**src/rtl/rom_burst_arbiter_if.sv**
```systemverilog
// Request/response bus between NREQ requesters and the ROM burst arbiter.
// Requester i owns the slices [i*AW +: AW] of req_addr and [i*LENW +: LENW]
// of req_len. rsp_data and rsp_last are shared by all requesters, and the
// one-hot rsp_valid says which requester owns the word.
interface rom_burst_arbiter_if #(
  parameter int NREQ = 2,
  parameter int AW   = 4,
  parameter int DW   = 8,
  parameter int LENW = 2
) ();

  logic [NREQ-1:0]      req_valid;
  logic [NREQ*AW-1:0]   req_addr;
  logic [NREQ*LENW-1:0] req_len;
  logic [NREQ-1:0]      req_ready;
  logic [NREQ-1:0]      rsp_valid;
  logic [DW-1:0]        rsp_data;
  logic                 rsp_last;

  // Arbiter side
  modport slave (
    input  req_valid,
    input  req_addr,
    input  req_len,
    output req_ready,
    output rsp_valid,
    output rsp_data,
    output rsp_last
  );

  // Requester side
  modport master (
    output req_valid,
    output req_addr,
    output req_len,
    input  req_ready,
    input  rsp_valid,
    input  rsp_data,
    input  rsp_last
  );

endinterface

```
**src/rtl/rom_burst_arbiter.sv**
```systemverilog
// Round-robin arbiter and burst sequencer that shares one asynchronous-read
// ROM among NREQ requesters. A winner is picked in IDLE and acknowledged
// combinationally with req_ready. The burst is then read one word per cycle,
// and each word is registered before it goes to the owner. The ROM enable is
// low outside READ, so the ROM output floats whenever no burst is active.
module rom_burst_arbiter #(
  parameter int NREQ = 2,
  parameter int AW   = 4,
  parameter int DW   = 8,
  parameter int LENW = 2
) (
  input  logic                  clk,
  input  logic                  rst_n,
  rom_burst_arbiter_if.slave    bus,
  output logic                  rom_en,
  output logic [AW-1:0]         rom_addr,
  input  logic [DW-1:0]         rom_data,
  output logic                  busy
);

  localparam int PW = (NREQ > 1) ? $clog2(NREQ) : 1;

  typedef enum logic {
    IDLE = 1'b0,
    READ = 1'b1
  } state_t;

  state_t          state_q, state_d;
  logic [PW-1:0]   rr_ptr_q, rr_ptr_d;
  logic [PW-1:0]   owner_q, owner_d;
  logic [AW-1:0]   cur_addr_q, cur_addr_d;
  logic [LENW-1:0] remaining_q, remaining_d;
  logic [NREQ-1:0] rsp_valid_q, rsp_valid_d;
  logic [DW-1:0]   rsp_data_q, rsp_data_d;
  logic            rsp_last_q, rsp_last_d;

  logic            grant_any;
  logic [PW-1:0]   grant_idx;
  logic            accept;
  logic [NREQ-1:0] grant_vec;

  // Round-robin scan: start one past the last winner and take the first
  // pending request, wrapping at NREQ (NREQ need not be a power of two).
  always_comb begin : arb_scan
    int idx;
    grant_any = 1'b0;
    grant_idx = '0;
    idx       = 0;
    for (int k = 1; k <= NREQ; k++) begin
      idx = int'(rr_ptr_q) + k;
      if (idx >= NREQ) begin
        idx = idx - NREQ;
      end
      if (!grant_any && bus.req_valid[idx]) begin
        grant_any = 1'b1;
        grant_idx = PW'(idx);
      end
    end
  end

  // Decode the winner into the ready strobe. Only IDLE accepts, and the
  // strobe is gated by rst_n so nothing can transfer while reset is held.
  always_comb begin
    accept    = (state_q == IDLE) && grant_any;
    grant_vec = '0;
    for (int i = 0; i < NREQ; i++) begin
      grant_vec[i] = accept && (grant_idx == PW'(i));
    end
  end

  assign bus.req_ready = grant_vec & {NREQ{rst_n}};

  // ROM drive: enable and address are active only while a burst is reading,
  // so the address bus rests at zero when idle.
  assign rom_en   = (state_q == READ);
  assign rom_addr = (state_q == READ) ? cur_addr_q : '0;
  assign busy     = (state_q == READ);

  assign bus.rsp_valid = rsp_valid_q;
  assign bus.rsp_data  = rsp_data_q;
  assign bus.rsp_last  = rsp_last_q;

  // Next-state logic: latch the request on acceptance, then walk the burst.
  // Each READ cycle registers the word the ROM presents for cur_addr.
  always_comb begin
    state_d     = state_q;
    rr_ptr_d    = rr_ptr_q;
    owner_d     = owner_q;
    cur_addr_d  = cur_addr_q;
    remaining_d = remaining_q;
    rsp_valid_d = '0;
    rsp_data_d  = rsp_data_q;
    rsp_last_d  = 1'b0;

    case (state_q)
      IDLE: begin
        if (accept) begin
          cur_addr_d  = bus.req_addr[int'(grant_idx)*AW +: AW];
          remaining_d = bus.req_len[int'(grant_idx)*LENW +: LENW];
          owner_d     = grant_idx;
          rr_ptr_d    = grant_idx;
          state_d     = READ;
        end
      end

      READ: begin
        rsp_data_d = rom_data;
        for (int i = 0; i < NREQ; i++) begin
          rsp_valid_d[i] = (owner_q == PW'(i));
        end
        rsp_last_d = (remaining_q == '0);
        if (remaining_q != '0) begin
          // Address wraps naturally at 2^AW.
          cur_addr_d  = cur_addr_q + AW'(1);
          remaining_d = remaining_q - LENW'(1);
        end else begin
          state_d = IDLE;
        end
      end

      default: begin
        state_d = IDLE;
      end
    endcase
  end

  // State and response registers. An asynchronous reset abandons any burst
  // in flight and clears the response outputs without issuing rsp_last.
  always_ff @(posedge clk or negedge rst_n) begin
    if (!rst_n) begin
      state_q     <= IDLE;
      rr_ptr_q    <= PW'(NREQ - 1);
      owner_q     <= '0;
      cur_addr_q  <= '0;
      remaining_q <= '0;
      rsp_valid_q <= '0;
      rsp_data_q  <= '0;
      rsp_last_q  <= 1'b0;
    end else begin
      state_q     <= state_d;
      rr_ptr_q    <= rr_ptr_d;
      owner_q     <= owner_d;
      cur_addr_q  <= cur_addr_d;
      remaining_q <= remaining_d;
      rsp_valid_q <= rsp_valid_d;
      rsp_data_q  <= rsp_data_d;
      rsp_last_q  <= rsp_last_d;
    end
  end

endmodule
```
**src/flat_wrapper.sv**
```systemverilog
// flat-port wrapper written by rule: the top's interface ports become plain ports
module rom_burst_arbiter_flat 
#(
  parameter int NREQ = 2,
  parameter int AW   = 4,
  parameter int DW   = 8,
  parameter int LENW = 2
)
  (clk, rst_n, rom_en, rom_addr, rom_data, busy, bus_req_valid, bus_req_addr, bus_req_len, bus_req_ready, bus_rsp_valid, bus_rsp_data, bus_rsp_last);
  rom_burst_arbiter_if #(.NREQ(NREQ), .AW(AW), .DW(DW), .LENW(LENW)) bus_i ();
  input  logic clk;
  input  logic rst_n;
  output logic rom_en;
  output logic [AW-1:0] rom_addr;
  input  logic [DW-1:0] rom_data;
  output logic busy;
  input wire logic [$bits(bus_i.req_valid)-1:0] bus_req_valid;
  input wire logic [$bits(bus_i.req_addr)-1:0] bus_req_addr;
  input wire logic [$bits(bus_i.req_len)-1:0] bus_req_len;
  output wire logic [$bits(bus_i.req_ready)-1:0] bus_req_ready;
  output wire logic [$bits(bus_i.rsp_valid)-1:0] bus_rsp_valid;
  output wire logic [$bits(bus_i.rsp_data)-1:0] bus_rsp_data;
  output wire logic [$bits(bus_i.rsp_last)-1:0] bus_rsp_last;
  assign bus_i.req_valid = bus_req_valid;
  assign bus_i.req_addr = bus_req_addr;
  assign bus_i.req_len = bus_req_len;
  assign bus_req_ready = bus_i.req_ready;
  assign bus_rsp_valid = bus_i.rsp_valid;
  assign bus_rsp_data = bus_i.rsp_data;
  assign bus_rsp_last = bus_i.rsp_last;
  rom_burst_arbiter #(.NREQ(NREQ), .AW(AW), .DW(DW), .LENW(LENW)) u_core (.clk(clk), .rst_n(rst_n), .bus(bus_i), .rom_en(rom_en), .rom_addr(rom_addr), .rom_data(rom_data), .busy(busy));
endmodule
```
**config.mk**
```make
export PLATFORM = asap7
export DESIGN_NAME = rom_burst_arbiter_flat
export DESIGN_NICKNAME = d
export VERILOG_FILES = /design/src/rtl/rom_burst_arbiter_if.sv /design/src/rtl/rom_burst_arbiter.sv /design/src/flat_wrapper.sv
export SDC_FILE = /design/constraint.sdc
export NUM_CORES = 1
export LEC_CHECK = 0
export BUFFER_PORTS_ARGS = -buffer_cell BUFx3_ASAP7_75t_R
export CORE_MARGIN = 1
export CORE_UTILIZATION = 46
export CORNER = WC
export CTS_CLUSTER_SIZE = 14
export DETAILED_ROUTE_END_ITERATION = 7
export PLACE_DENSITY = 0.83
export SLEW_MARGIN = 0
export SYNTH_ARGS = -nofsm -noshare
export SYNTH_HDL_FRONTEND = slang
export SYNTH_SLANG_ARGS = --single-unit
```
**constraint.sdc**
```tcl
# times in ps, capacitances in fF
create_clock -name clk -period 300 [get_ports clk]
set_clock_uncertainty 10 [all_clocks]
set_input_delay 60 -clock clk [delete_from_list [all_inputs] [get_ports clk]]
set_output_delay 60 -clock clk [all_outputs]
set_load 5 [all_outputs]
```
* Word-level counts from Yosys, hierarchy flattened
Cells that the tools add are included.
** Cells by class
- Add/subtract/negate cells :: 6
- Multiplexer cells :: 24
- Reductions and logical operators :: 9
- Shift-type cells :: 2
- Bitwise logic cells :: 4
- Order comparisons :: 4
- Eq/ne operators :: 2
** Operator list (count)
- $ge 32x3->1 const B :: 2
- $lt 32x3->1 const B :: 2
- $mux 32 :: 2
- $sub 32x3->32 const B :: 2
- $mux 1 :: 13
- $mux 4 :: 3
- $pmux 4 s2 :: 1
- $shiftx 8x4->4 :: 1
- $mux 2 :: 3
- $add 4x1->4 const B :: 1
- $logic_and 1x1->1 :: 4
- $pmux 2 s2 :: 1
- $reduce_and 2->1 :: 2
- $shiftx 4x3->2 :: 1
- $add 1x2->3 const B :: 1
- $not 1->1 :: 3
- $add 1x1->2 const B :: 1
- $and 2x2->2 :: 1
- $logic_not 2->1 :: 1
- $ne 2x1->1 const B :: 1
- $ne 2x2->1 const B :: 1
- $pmux 1 s2 :: 1
- $reduce_bool 2->1 :: 1
- $sub 2x1->2 const B :: 1
- $logic_not 1->1 :: 1
** Word-level totals
- Flip-flop bits (word level) :: 20
- Output and inout bits :: 19
- Input bits :: 24

* Logic depth before layout (Yosys ltp)
Gate-level depths: netlist (run 1).
- Depth after elaboration :: 13
- Depth in mapped cells :: 6
- Mapped depth without buffers :: 5

* Least setup slack after synthesis (run 1)
Ideal clock, no wire load.
- Kind :: register -> output
- From :: reg u_core.state_q (netlist: u_core.busy)
- To :: out bus_req_ready[0]
- Arrival time :: 300.2 ps
- Path buffers :: 2
- Cell stages (with the launch flop) :: 4
- Data required time :: 230.0 ps
- Setup slack :: -70.2 ps
- Path through :: DFFASRHQNx1 BUFx2 BUFx2 AND4x1
** On the way
- Cells in the longest elaborated chain, start to end :: 4
** Ends and longest elaborated chain
- start, declared :: line rom_burst_arbiter.sv:28 : state_t state_q, state_d;
- start signal, assigned :: line rom_burst_arbiter.sv:140 : state_q <= state_d;
- $not 1->1 (no line)
- $logic_and 1x1->1 :: line rom_burst_arbiter.sv:64 : accept = (state_q == IDLE) && grant_any;
- $logic_and 1x1->1 :: line rom_burst_arbiter.sv:67 : grant_vec[i] = accept && (grant_idx == PW'(i));
- $and 2x2->2 :: line rom_burst_arbiter.sv:71 : assign bus.req_ready = grant_vec & {NREQ{rst_n}};
- end, declared :: line flat_wrapper.sv:20 : output wire logic [$bits(bus_i.req_ready)-1:0] bus_req_ready;
Every way passes these cells.

* Worst setup path in the final report (run 1)
- From :: reg u_core.rr_ptr_q
- To :: out bus_req_ready[0]
** On the way
- Cells in the longest elaborated chain, start to end :: 13
** Ends and longest elaborated chain
- start, declared :: line rom_burst_arbiter.sv:29 : logic [PW-1:0] rr_ptr_q, rr_ptr_d;
- start signal, assigned :: line rom_burst_arbiter.sv:132 : rr_ptr_q <= PW'(NREQ - 1);
- start signal, assigned :: line rom_burst_arbiter.sv:141 : rr_ptr_q <= rr_ptr_d;
- $add 1x1->2 :: line rom_burst_arbiter.sv:50 : idx = int'(rr_ptr_q) + k;
- $sub 32x3->32 or $ge 32x3->1 (tied branches) :: line rom_burst_arbiter.sv:52, rom_burst_arbiter.sv:51
- $mux 32 :: line rom_burst_arbiter.sv:51 : if (idx >= NREQ) begin
- $mux 1 (not written as such) (3 in series) :: line rom_burst_arbiter.sv:54 : if (!grant_any && bus.req_valid[idx]) begin
- $mux 1 :: line rom_burst_arbiter.sv:54
- $logic_not 1->1 :: line rom_burst_arbiter.sv:54
- $logic_and 1x1->1 :: line rom_burst_arbiter.sv:54
- $mux 1 :: line rom_burst_arbiter.sv:54
- $logic_and 1x1->1 or $not 1->1 (tied branches) :: line rom_burst_arbiter.sv:64, rom_burst_arbiter.sv:67
- $logic_and 1x1->1 (*) :: line rom_burst_arbiter.sv:67
- $and 2x2->2 (*) :: line rom_burst_arbiter.sv:71
Every way passes the cells marked *; elsewhere a longest branch is shown, timed or not. The select of a mux whose other input is x is not followed.

==> results of run 1 <==
-- per-stage QoR --
step	instances	TNS [ps]	utilization, %	instance area, um2	power (mW)
after floorplan	146	-281.8	-	18.33	0.3377
after global placement	240	-289.5	65.49	23.74	0.4017
after detailed placement	240	-349.3	65.49	23.74	0.4061
after CTS	268	-1153	74.22	26.90	0.4915
after global routing	274	-1407	76.95	27.89	0.5369
final	274	-1162	76.95	27.89	0.5202
-- power breakdown --
| group | leakage (nW) | switching, mW | internal, mW |
|---|---|---|---|
| combinational | 267 | 0.168 | 0.198 |
| sequential | 47.9 | 0.0176 | 0.106 |
| clock | 3.89 | 0.0200 | 0.00926 |
-- repair_timing --
item | CTS | global route
setup buffers | 16 | 9
endpoints found under the hold margin | 8 | 0
pin swaps | 7 | 8
resized for setup | 36 | 22
hold buffers | 8 | 0
setup endpoints to repair | 29 | 36
-- layer usage --
metal  wire length [um]  up-vias  track usage, %
M1                    -      600               -
M6                    0        0               0
M3                  213      115           15.49
M5                   13        0           2.794
M4                   54       16           3.158
M2                  137      790           16.79
M7                    0        -               0
-- worst max-delay path: cells and delay by family (launching register included) --
kind	cells	cell delay [ps]
simple gates	2	72
buf+inv	2	69
flops	1	106
-- path summary, 6_finish.rpt --
path,start,end,cells past startpoint
setup / recovery,u_core.rr_ptr_q,bus_req_ready[0],4
hold / removal,rst_n,u_core.bus.rsp_data[0],2
setup reg to reg,u_core.busy,u_core.cur_addr_q[1],6
hold reg to reg,u_core.owner_q,u_core.bus.rsp_valid[1],1
max in group asynchronous,rst_n,u_core.rr_ptr_q,2
min in group clk,rom_data[2],u_core.bus.rsp_data[2],3
-- flip-flops by register name (all words and copies together), names as in the netlist --
name	cells
u_core.bus.rsp_last	1
u_core.bus.rsp_data	8
u_core.remaining_q	2
u_core.cur_addr_q	4
u_core.rr_ptr_q	1
u_core.bus.rsp_valid	2
u_core.busy	1
u_core.owner_q	1
-- cell families after synthesis --
logic type	count (synthesis)	share of synthesized area (%)
compound gates	36	24.98
flops	20	43.73
buf+inv	34	11.77
other cells	1	0.2523
simple gates	36	19.26
-- placed cells by master, fill, tap and decap left out, types with 2 or more instances in the layout --
| cell type | count |
|---|---|
| AND2x2 | 16 |
| AND3x1 | 2 |
| AO211x2 | 3 |
| AO21x1 | 13 |
| AO32x1 | 2 |
| AOI21x1 | 4 |
| BUFx12f | 2 |
| BUFx2 | 30 |
| BUFx3 | 45 |
| BUFx4f | 3 |
| BUFx6f | 14 |
| DFFASRHQNx1 | 20 |
| INVx1 | 19 |
| INVx3 | 4 |
| NAND2x2 | 2 |
| NOR2x1 | 3 |
| NOR2x2 | 4 |
| OA211x2 | 8 |
| OR2x2 | 2 |
| OR3x1 | 2 |
| TIEHIx1 | 20 |
-- final cells by class --
| cell class | count | share of cell area (%) |
|---|---|---|
| repair buffers | 91 | 31.63 |
| multi-input cells | 72 | 28.44 |
| flip-flops and latches | 20 | 27.18 |
| well taps | 44 | 4.600 |
| inverters | 23 | 3.973 |
| tie cells | 20 | 3.136 |
| clock buffers | 3 | 0.7841 |
| clock inverters | 1 | 0.2614 |
==> metrics.txt, run 1 <==
Syn. warnings 1; critical path peak fanout 4; port bufs 42; Fmax between 2000 and 3000 MHz; worst hold slack ~15 ps; WL per Instance 1.529 um; Syn-to-layout area delta 60.89%; Final nets around 260; drt initial violations 20; CP max-delay cell DFFASRHQNx1; Initial Utilization between 40% and 50%; overall die height around 8 um; FF+latch count, synth 20; Req. time, crit path 230 ps; DR vias 1,521; Least-Margin Pin Slew between 100 and 150 ps; ant diodes 0; CTS clk-pin slew, worst paths between 50 and 60 ps; Hold Vio Cnt, Final 0; RSZ-0062 raised after global routing yes; number of I/O pins 43; routability-driven placement congestion ratio 0.5123; sequential area share after synthesis a little over two fifths; Rows 22; status finished with violations; final setup fails 25; largest area contributor in the netlist DFFASRHQNx1; Clk Latency, worst-skew pair just over 70 ps; top cells by area, synth DFFASRHQNx1, AND2x2, AO21x1, OA211x2, INVx1; Multi-input gate area about 8 um2; P per Cell Area approximately 19,000 nW/um2; dpl ws -35.89 ps; Post-DRT Antenna Nets 0; post-route setup slack -89.98 ps; register area 7.582 um2; All-Layer GR Usage under 10%; FFs w/ async S/R, synth 100.0%; Most used DFF post-synth DFFASRHQNx1; failing checks setup timing; total wire length 419 um; vias in the first global route about 1,500; Crit. End Element primary output; CTS Buf Count 3; total core area 36.25 um2; crit-path max cell delay around 110 ps; Critical Path Start Type register; CP arrival 320 ps; Slew Viols, Final 0; clock buffer depth 2; Rel. slew slack roughly 57%; H-tree depth 1; DP Wirelength around 300 um; max-cap violation count 0; first-pass GRT wire length 658 um; Synth Cell Area between 15 and 20 um2; share of the synthesized area in the top cell type between 40% and 50%; Synth cell types 30; GRT overflow 0; drt drc 0; largest net degree at the start of global routing 21; Peak VDD IR between 5 and 6 mV; Fillers around 170; crit-path most repeated cell BUFx6f; Leakage Power 318.4 nW; CTS Sinks 20; critical-path cell list BUFx6f, NAND2x2, AND4x2, BUFx6f; r2r setup slk -86 ps; DR pass1 iterations 2; Die ar. around 66 um2; Mapped Cells ~130; Via density approximately 5.6; min Tclk post-route 390.0 ps; Mapped Avg Cell Area 0.1365 um2; worst hold path class input port to async pin; Clock Tree Root BUFx2; Setup CP Type register to primary output; share of layout cells above drive strength 1 just over 60%; Synth top cells by count DFFASRHQNx1, INVx1, AND2x2; CTS tree built; period utilisation layout 130.0%; chip width around 8.1 um
Note: power is estimated with default switching activity, not from simulation.
==> run 2, diff against run 1 <==
ABC_AREA = 1   (was default)
PLACE_DENSITY = 0.84   (was 0.83)
==> run 2 against run 1 <==
  * Power rose by 20%
  * Routed wire length rose by 29%
  * Clock power rose by 2%
  * First-iteration DRC count rose by 25%
  * Global-route usage rose by 1.3 points
  * Via count rose by 6.4%
  * The flow still finishes with violations (setup timing)
  * Synthesized cell count fell by 2.4%
==> metrics.txt, run 2 <==
P per Cell Area 21,220 nW/um2 (was 18,650 nW/um2); CTS tree built (unchanged); Fmax 2482 MHz (was 2564 MHz); max reg flops 8 (unchanged); Mapped Cells 124 (was 127); Req. time, crit path 230 ps (about the same); cell count after placement 241 (was 240); Synth Cell Area 16.58 um2 (was 17.34 um2); internal power 0.3536 mW (was 0.3139 mW); Via density 5.618 (was 5.551); Synth top cells by count INVx1, DFFASRHQNx1, NOR2x1 (was DFFASRHQNx1, INVx1, AND2x2); largest net degree at the start of global routing 13 (was 21); min Tclk post-route 402.8 ps (was 390.0 ps); post-route setup slack -102.8 ps (was -89.98 ps); Crit. End Element primary output (unchanged); NetSw 0.2708 mW (was 0.2060 mW); max-cap violation count 0 (unchanged); DR vias 1,618 (was 1,521); first-pass GRT wire length 741 um (was 658 um); Leakage Power 335.0 nW (was 318.4 nW); overall die height 8.003 um (was 8.138 um); Clk pwr share 4.8% (was 5.6%); Layout Utilization 87.40% (was 76.95%); drt initial violations 25 (was 20); Setup CP Type register to primary output (unchanged); commonest non-fill, non-tap cell in the layout BUFx2 (was BUFx3); CP arrival 333 ps (was 320 ps); period utilisation layout 134.3% (was 130.0%); CTS Buf Count 3 (unchanged); final setup fails 34 (was 25); Slew Viols, Final 0 (unchanged); top cells by area, synth DFFASRHQNx1, NOR2x1, AOI21x1, OAI21x1, INVx1 (was DFFASRHQNx1, AND2x2, AO21x1, OA211x2, INVx1); most common cell in the netlist INVx1; TNS Setup -1494 ps (was -1162 ps); worst hold path class input port to async pin (unchanged); Sequential Power Share 22.2% (was 23.8%); Hold Vio Cnt, Final 0 (unchanged); Post-DRT Antenna Nets 0 (unchanged); CTS clk-pin slew, worst paths 61 ps (was 56 ps); Final nets 271 (was 255); GRT overflow 0 (unchanged); number of I/O pins 43 (unchanged); total power 0.6248 mW (was 0.5202 mW); FF+latch count, synth 20 (unchanged); drt drc 0 (unchanged); dpl ws -36.90 ps (was -35.89 ps); crit path from u_core.busy (was u_core.rr_ptr_q); Die ar. 64.05 um2 (was 66.23 um2); clock buffer depth 2 (unchanged); sequential area share after synthesis 45.73% (was 43.73%); vias in the first global route 1,623 (was 1,469); Rows 21 (was 22); most frequent cells in the layout BUFx2, BUFx3, INVx1 (was BUFx3, BUFx2, DFFASRHQNx1, TIEHIx1, INVx1); DP Wirelength 293.7 um (was 296.4 um); H-tree depth 1 (unchanged); total wire length 539 um (was 419 um); Most used DFF post-synth DFFASRHQNx1 (unchanged); Critical Path Start Type register (unchanged); Rel. slew slack 67.74% (was 57.07%); Reg2Reg Launch Point u_core.busy (unchanged); worst hold slack 14.83 ps (was 15.32 ps); Mapped Avg Cell Area 0.1337 um2 (was 0.1365 um2); Placed Area 23.58 um2 (was 23.74 um2); Least-Margin Pin Slew 103.2 ps (was 137.4 ps); port bufs 42 (unchanged); Syn-to-layout area delta 77.58% (was 60.89%); Worst R2R End u_core.cur_addr_q[3] (was u_core.cur_addr_q[1]); non-filler cells, final 288 (was 274); chip width 8.003 um (was 8.138 um); DR pass1 iterations 2 (unchanged); RSZ-0062 raised after global routing yes (unchanged); CTS Sinks 20 (unchanged); Synth cell types 20 (was 30); All-Layer GR Usage 9.067% (was 7.804%); post-layout instance area 29.44 um2 (was 27.89 um2); total core area 33.68 um2 (was 36.25 um2); Syn. warnings 1 (unchanged); r2r setup slk -85 ps (was -86 ps); failing checks setup timing (unchanged); status finished with violations (unchanged); share of layout cells above drive strength 1 53.25% (was 60.43%); largest area contributor in the netlist DFFASRHQNx1 (unchanged); Combinational Power Share 73.0% (was 70.5%); WL per Instance 1.872 um (was 1.529 um); routability-driven placement congestion ratio 0.5185 (was 0.5123); FFs w/ async S/R, synth 100.0% (unchanged); switching share of power 43.35% (was 39.59%); critical path peak fanout 4 (unchanged); ant diodes 0 (unchanged); reg2reg path depth 8 (was 6); Clock Tree Root BUFx2 (unchanged); Peak VDD IR 6.939 mV (was 5.703 mV); Initial Utilization 49.22% (was 47.83%); share of the synthesized area in the top cell type 45.73% (was 43.73%); Clk Latency, worst-skew pair 72 ps (was 71 ps)
==> run 2: cell count changes in the layout (fill, tap and decap cells not counted), moves of 8 or more <==
cell | before | now
AND2x2 | 16 | 3
OA211x2 | 8 | 0
OAI21x1 | 1 | 11
NOR2x1 | 3 | 11
AOI21x1 | 4 | 13
BUFx2 | 30 | 48
==> run 2: worst max path at each step <==
stage,slack [ps],endpoint,cells after the start
floorplan,-23,u_core.cur_addr_q[3],5
global placement,-29,u_core.cur_addr_q[1],6
detailed placement,-37,u_core.cur_addr_q[1],6
CTS,-93,rom_addr[2],4
global route,-112,bus_req_ready[0],4
finish,-103,bus_req_ready[0],4
==> run 2: worst max-delay path, stage by stage, from the launching register on <==
cell and delay (ps):
DFFASRHQNx1 122, OAI21x1 46, INVx4 19, AND3x2 45
BUFx6f 30
==> run 2: metal layers <==
metal / routed length, um / part of all wire, % / GRT usage, % / vias up
M1: - / - / - / 605
M2: 161 / 30 / 16.72 / 853
M3: 300 / 56 / 20.91 / 126
M4: 45 / 8.3 / 1.760 / 34
M5: 31 / 5.8 / 4.608 / 0
M6: 0 / 0 / 0 / 0
M7: 0 / 0 / 0 / -
==> run 2: power by group through the flow <==
stage | clock, mW | combinational, mW | sequential (mW)
CTS | 0.0291 | 0.401 | 0.136
finish | 0.0299 | 0.456 | 0.139
global route | 0.0318 | 0.470 | 0.141
detailed placement | 0 | 0.308 | 0.141
global placement | 0 | 0.304 | 0.140
floorplan | 0 | 0.237 | 0.135
==> run 2: repair_timing <==
item	in CTS	in global routing
setup endpoints to repair	33	34
gates resized for setup	35	21
cloned	1	0
pin swaps	2	4
setup buffers	23	12
hold buffers	10	2
hold endpoints to repair	13	2
==> run 2: area by class of cell <==
| class | count | area [um2] |
|---|---|---|
| repair buffers | 104 | 10.37 |
| multi-input cells | 71 | 7.727 |
| flip-flops and latches | 20 | 7.582 |
| fillers | 128 | 4.243 |
| inverters | 27 | 1.371 |
| well taps | 42 | 1.225 |
| tie cells | 20 | 0.8748 |
| clock buffers | 3 | 0.2187 |
| clock inverters | 1 | 0.07290 |
==> run 2: cell families (layout without fill, tap and decap cells) <==
family | Yosys count | count (layout) | synth area share, %
buffers and inverters | 32 | 135 | 10.99
AOI/OAI and AO/OA | 37 | 37 | 23.92
other | 1 | 20 | 0.2639
and+or+nand+nor | 33 | 33 | 18.12
xor gates and xnor gates | 1 | 1 | 0.9675
DFF | 20 | 20 | 45.73
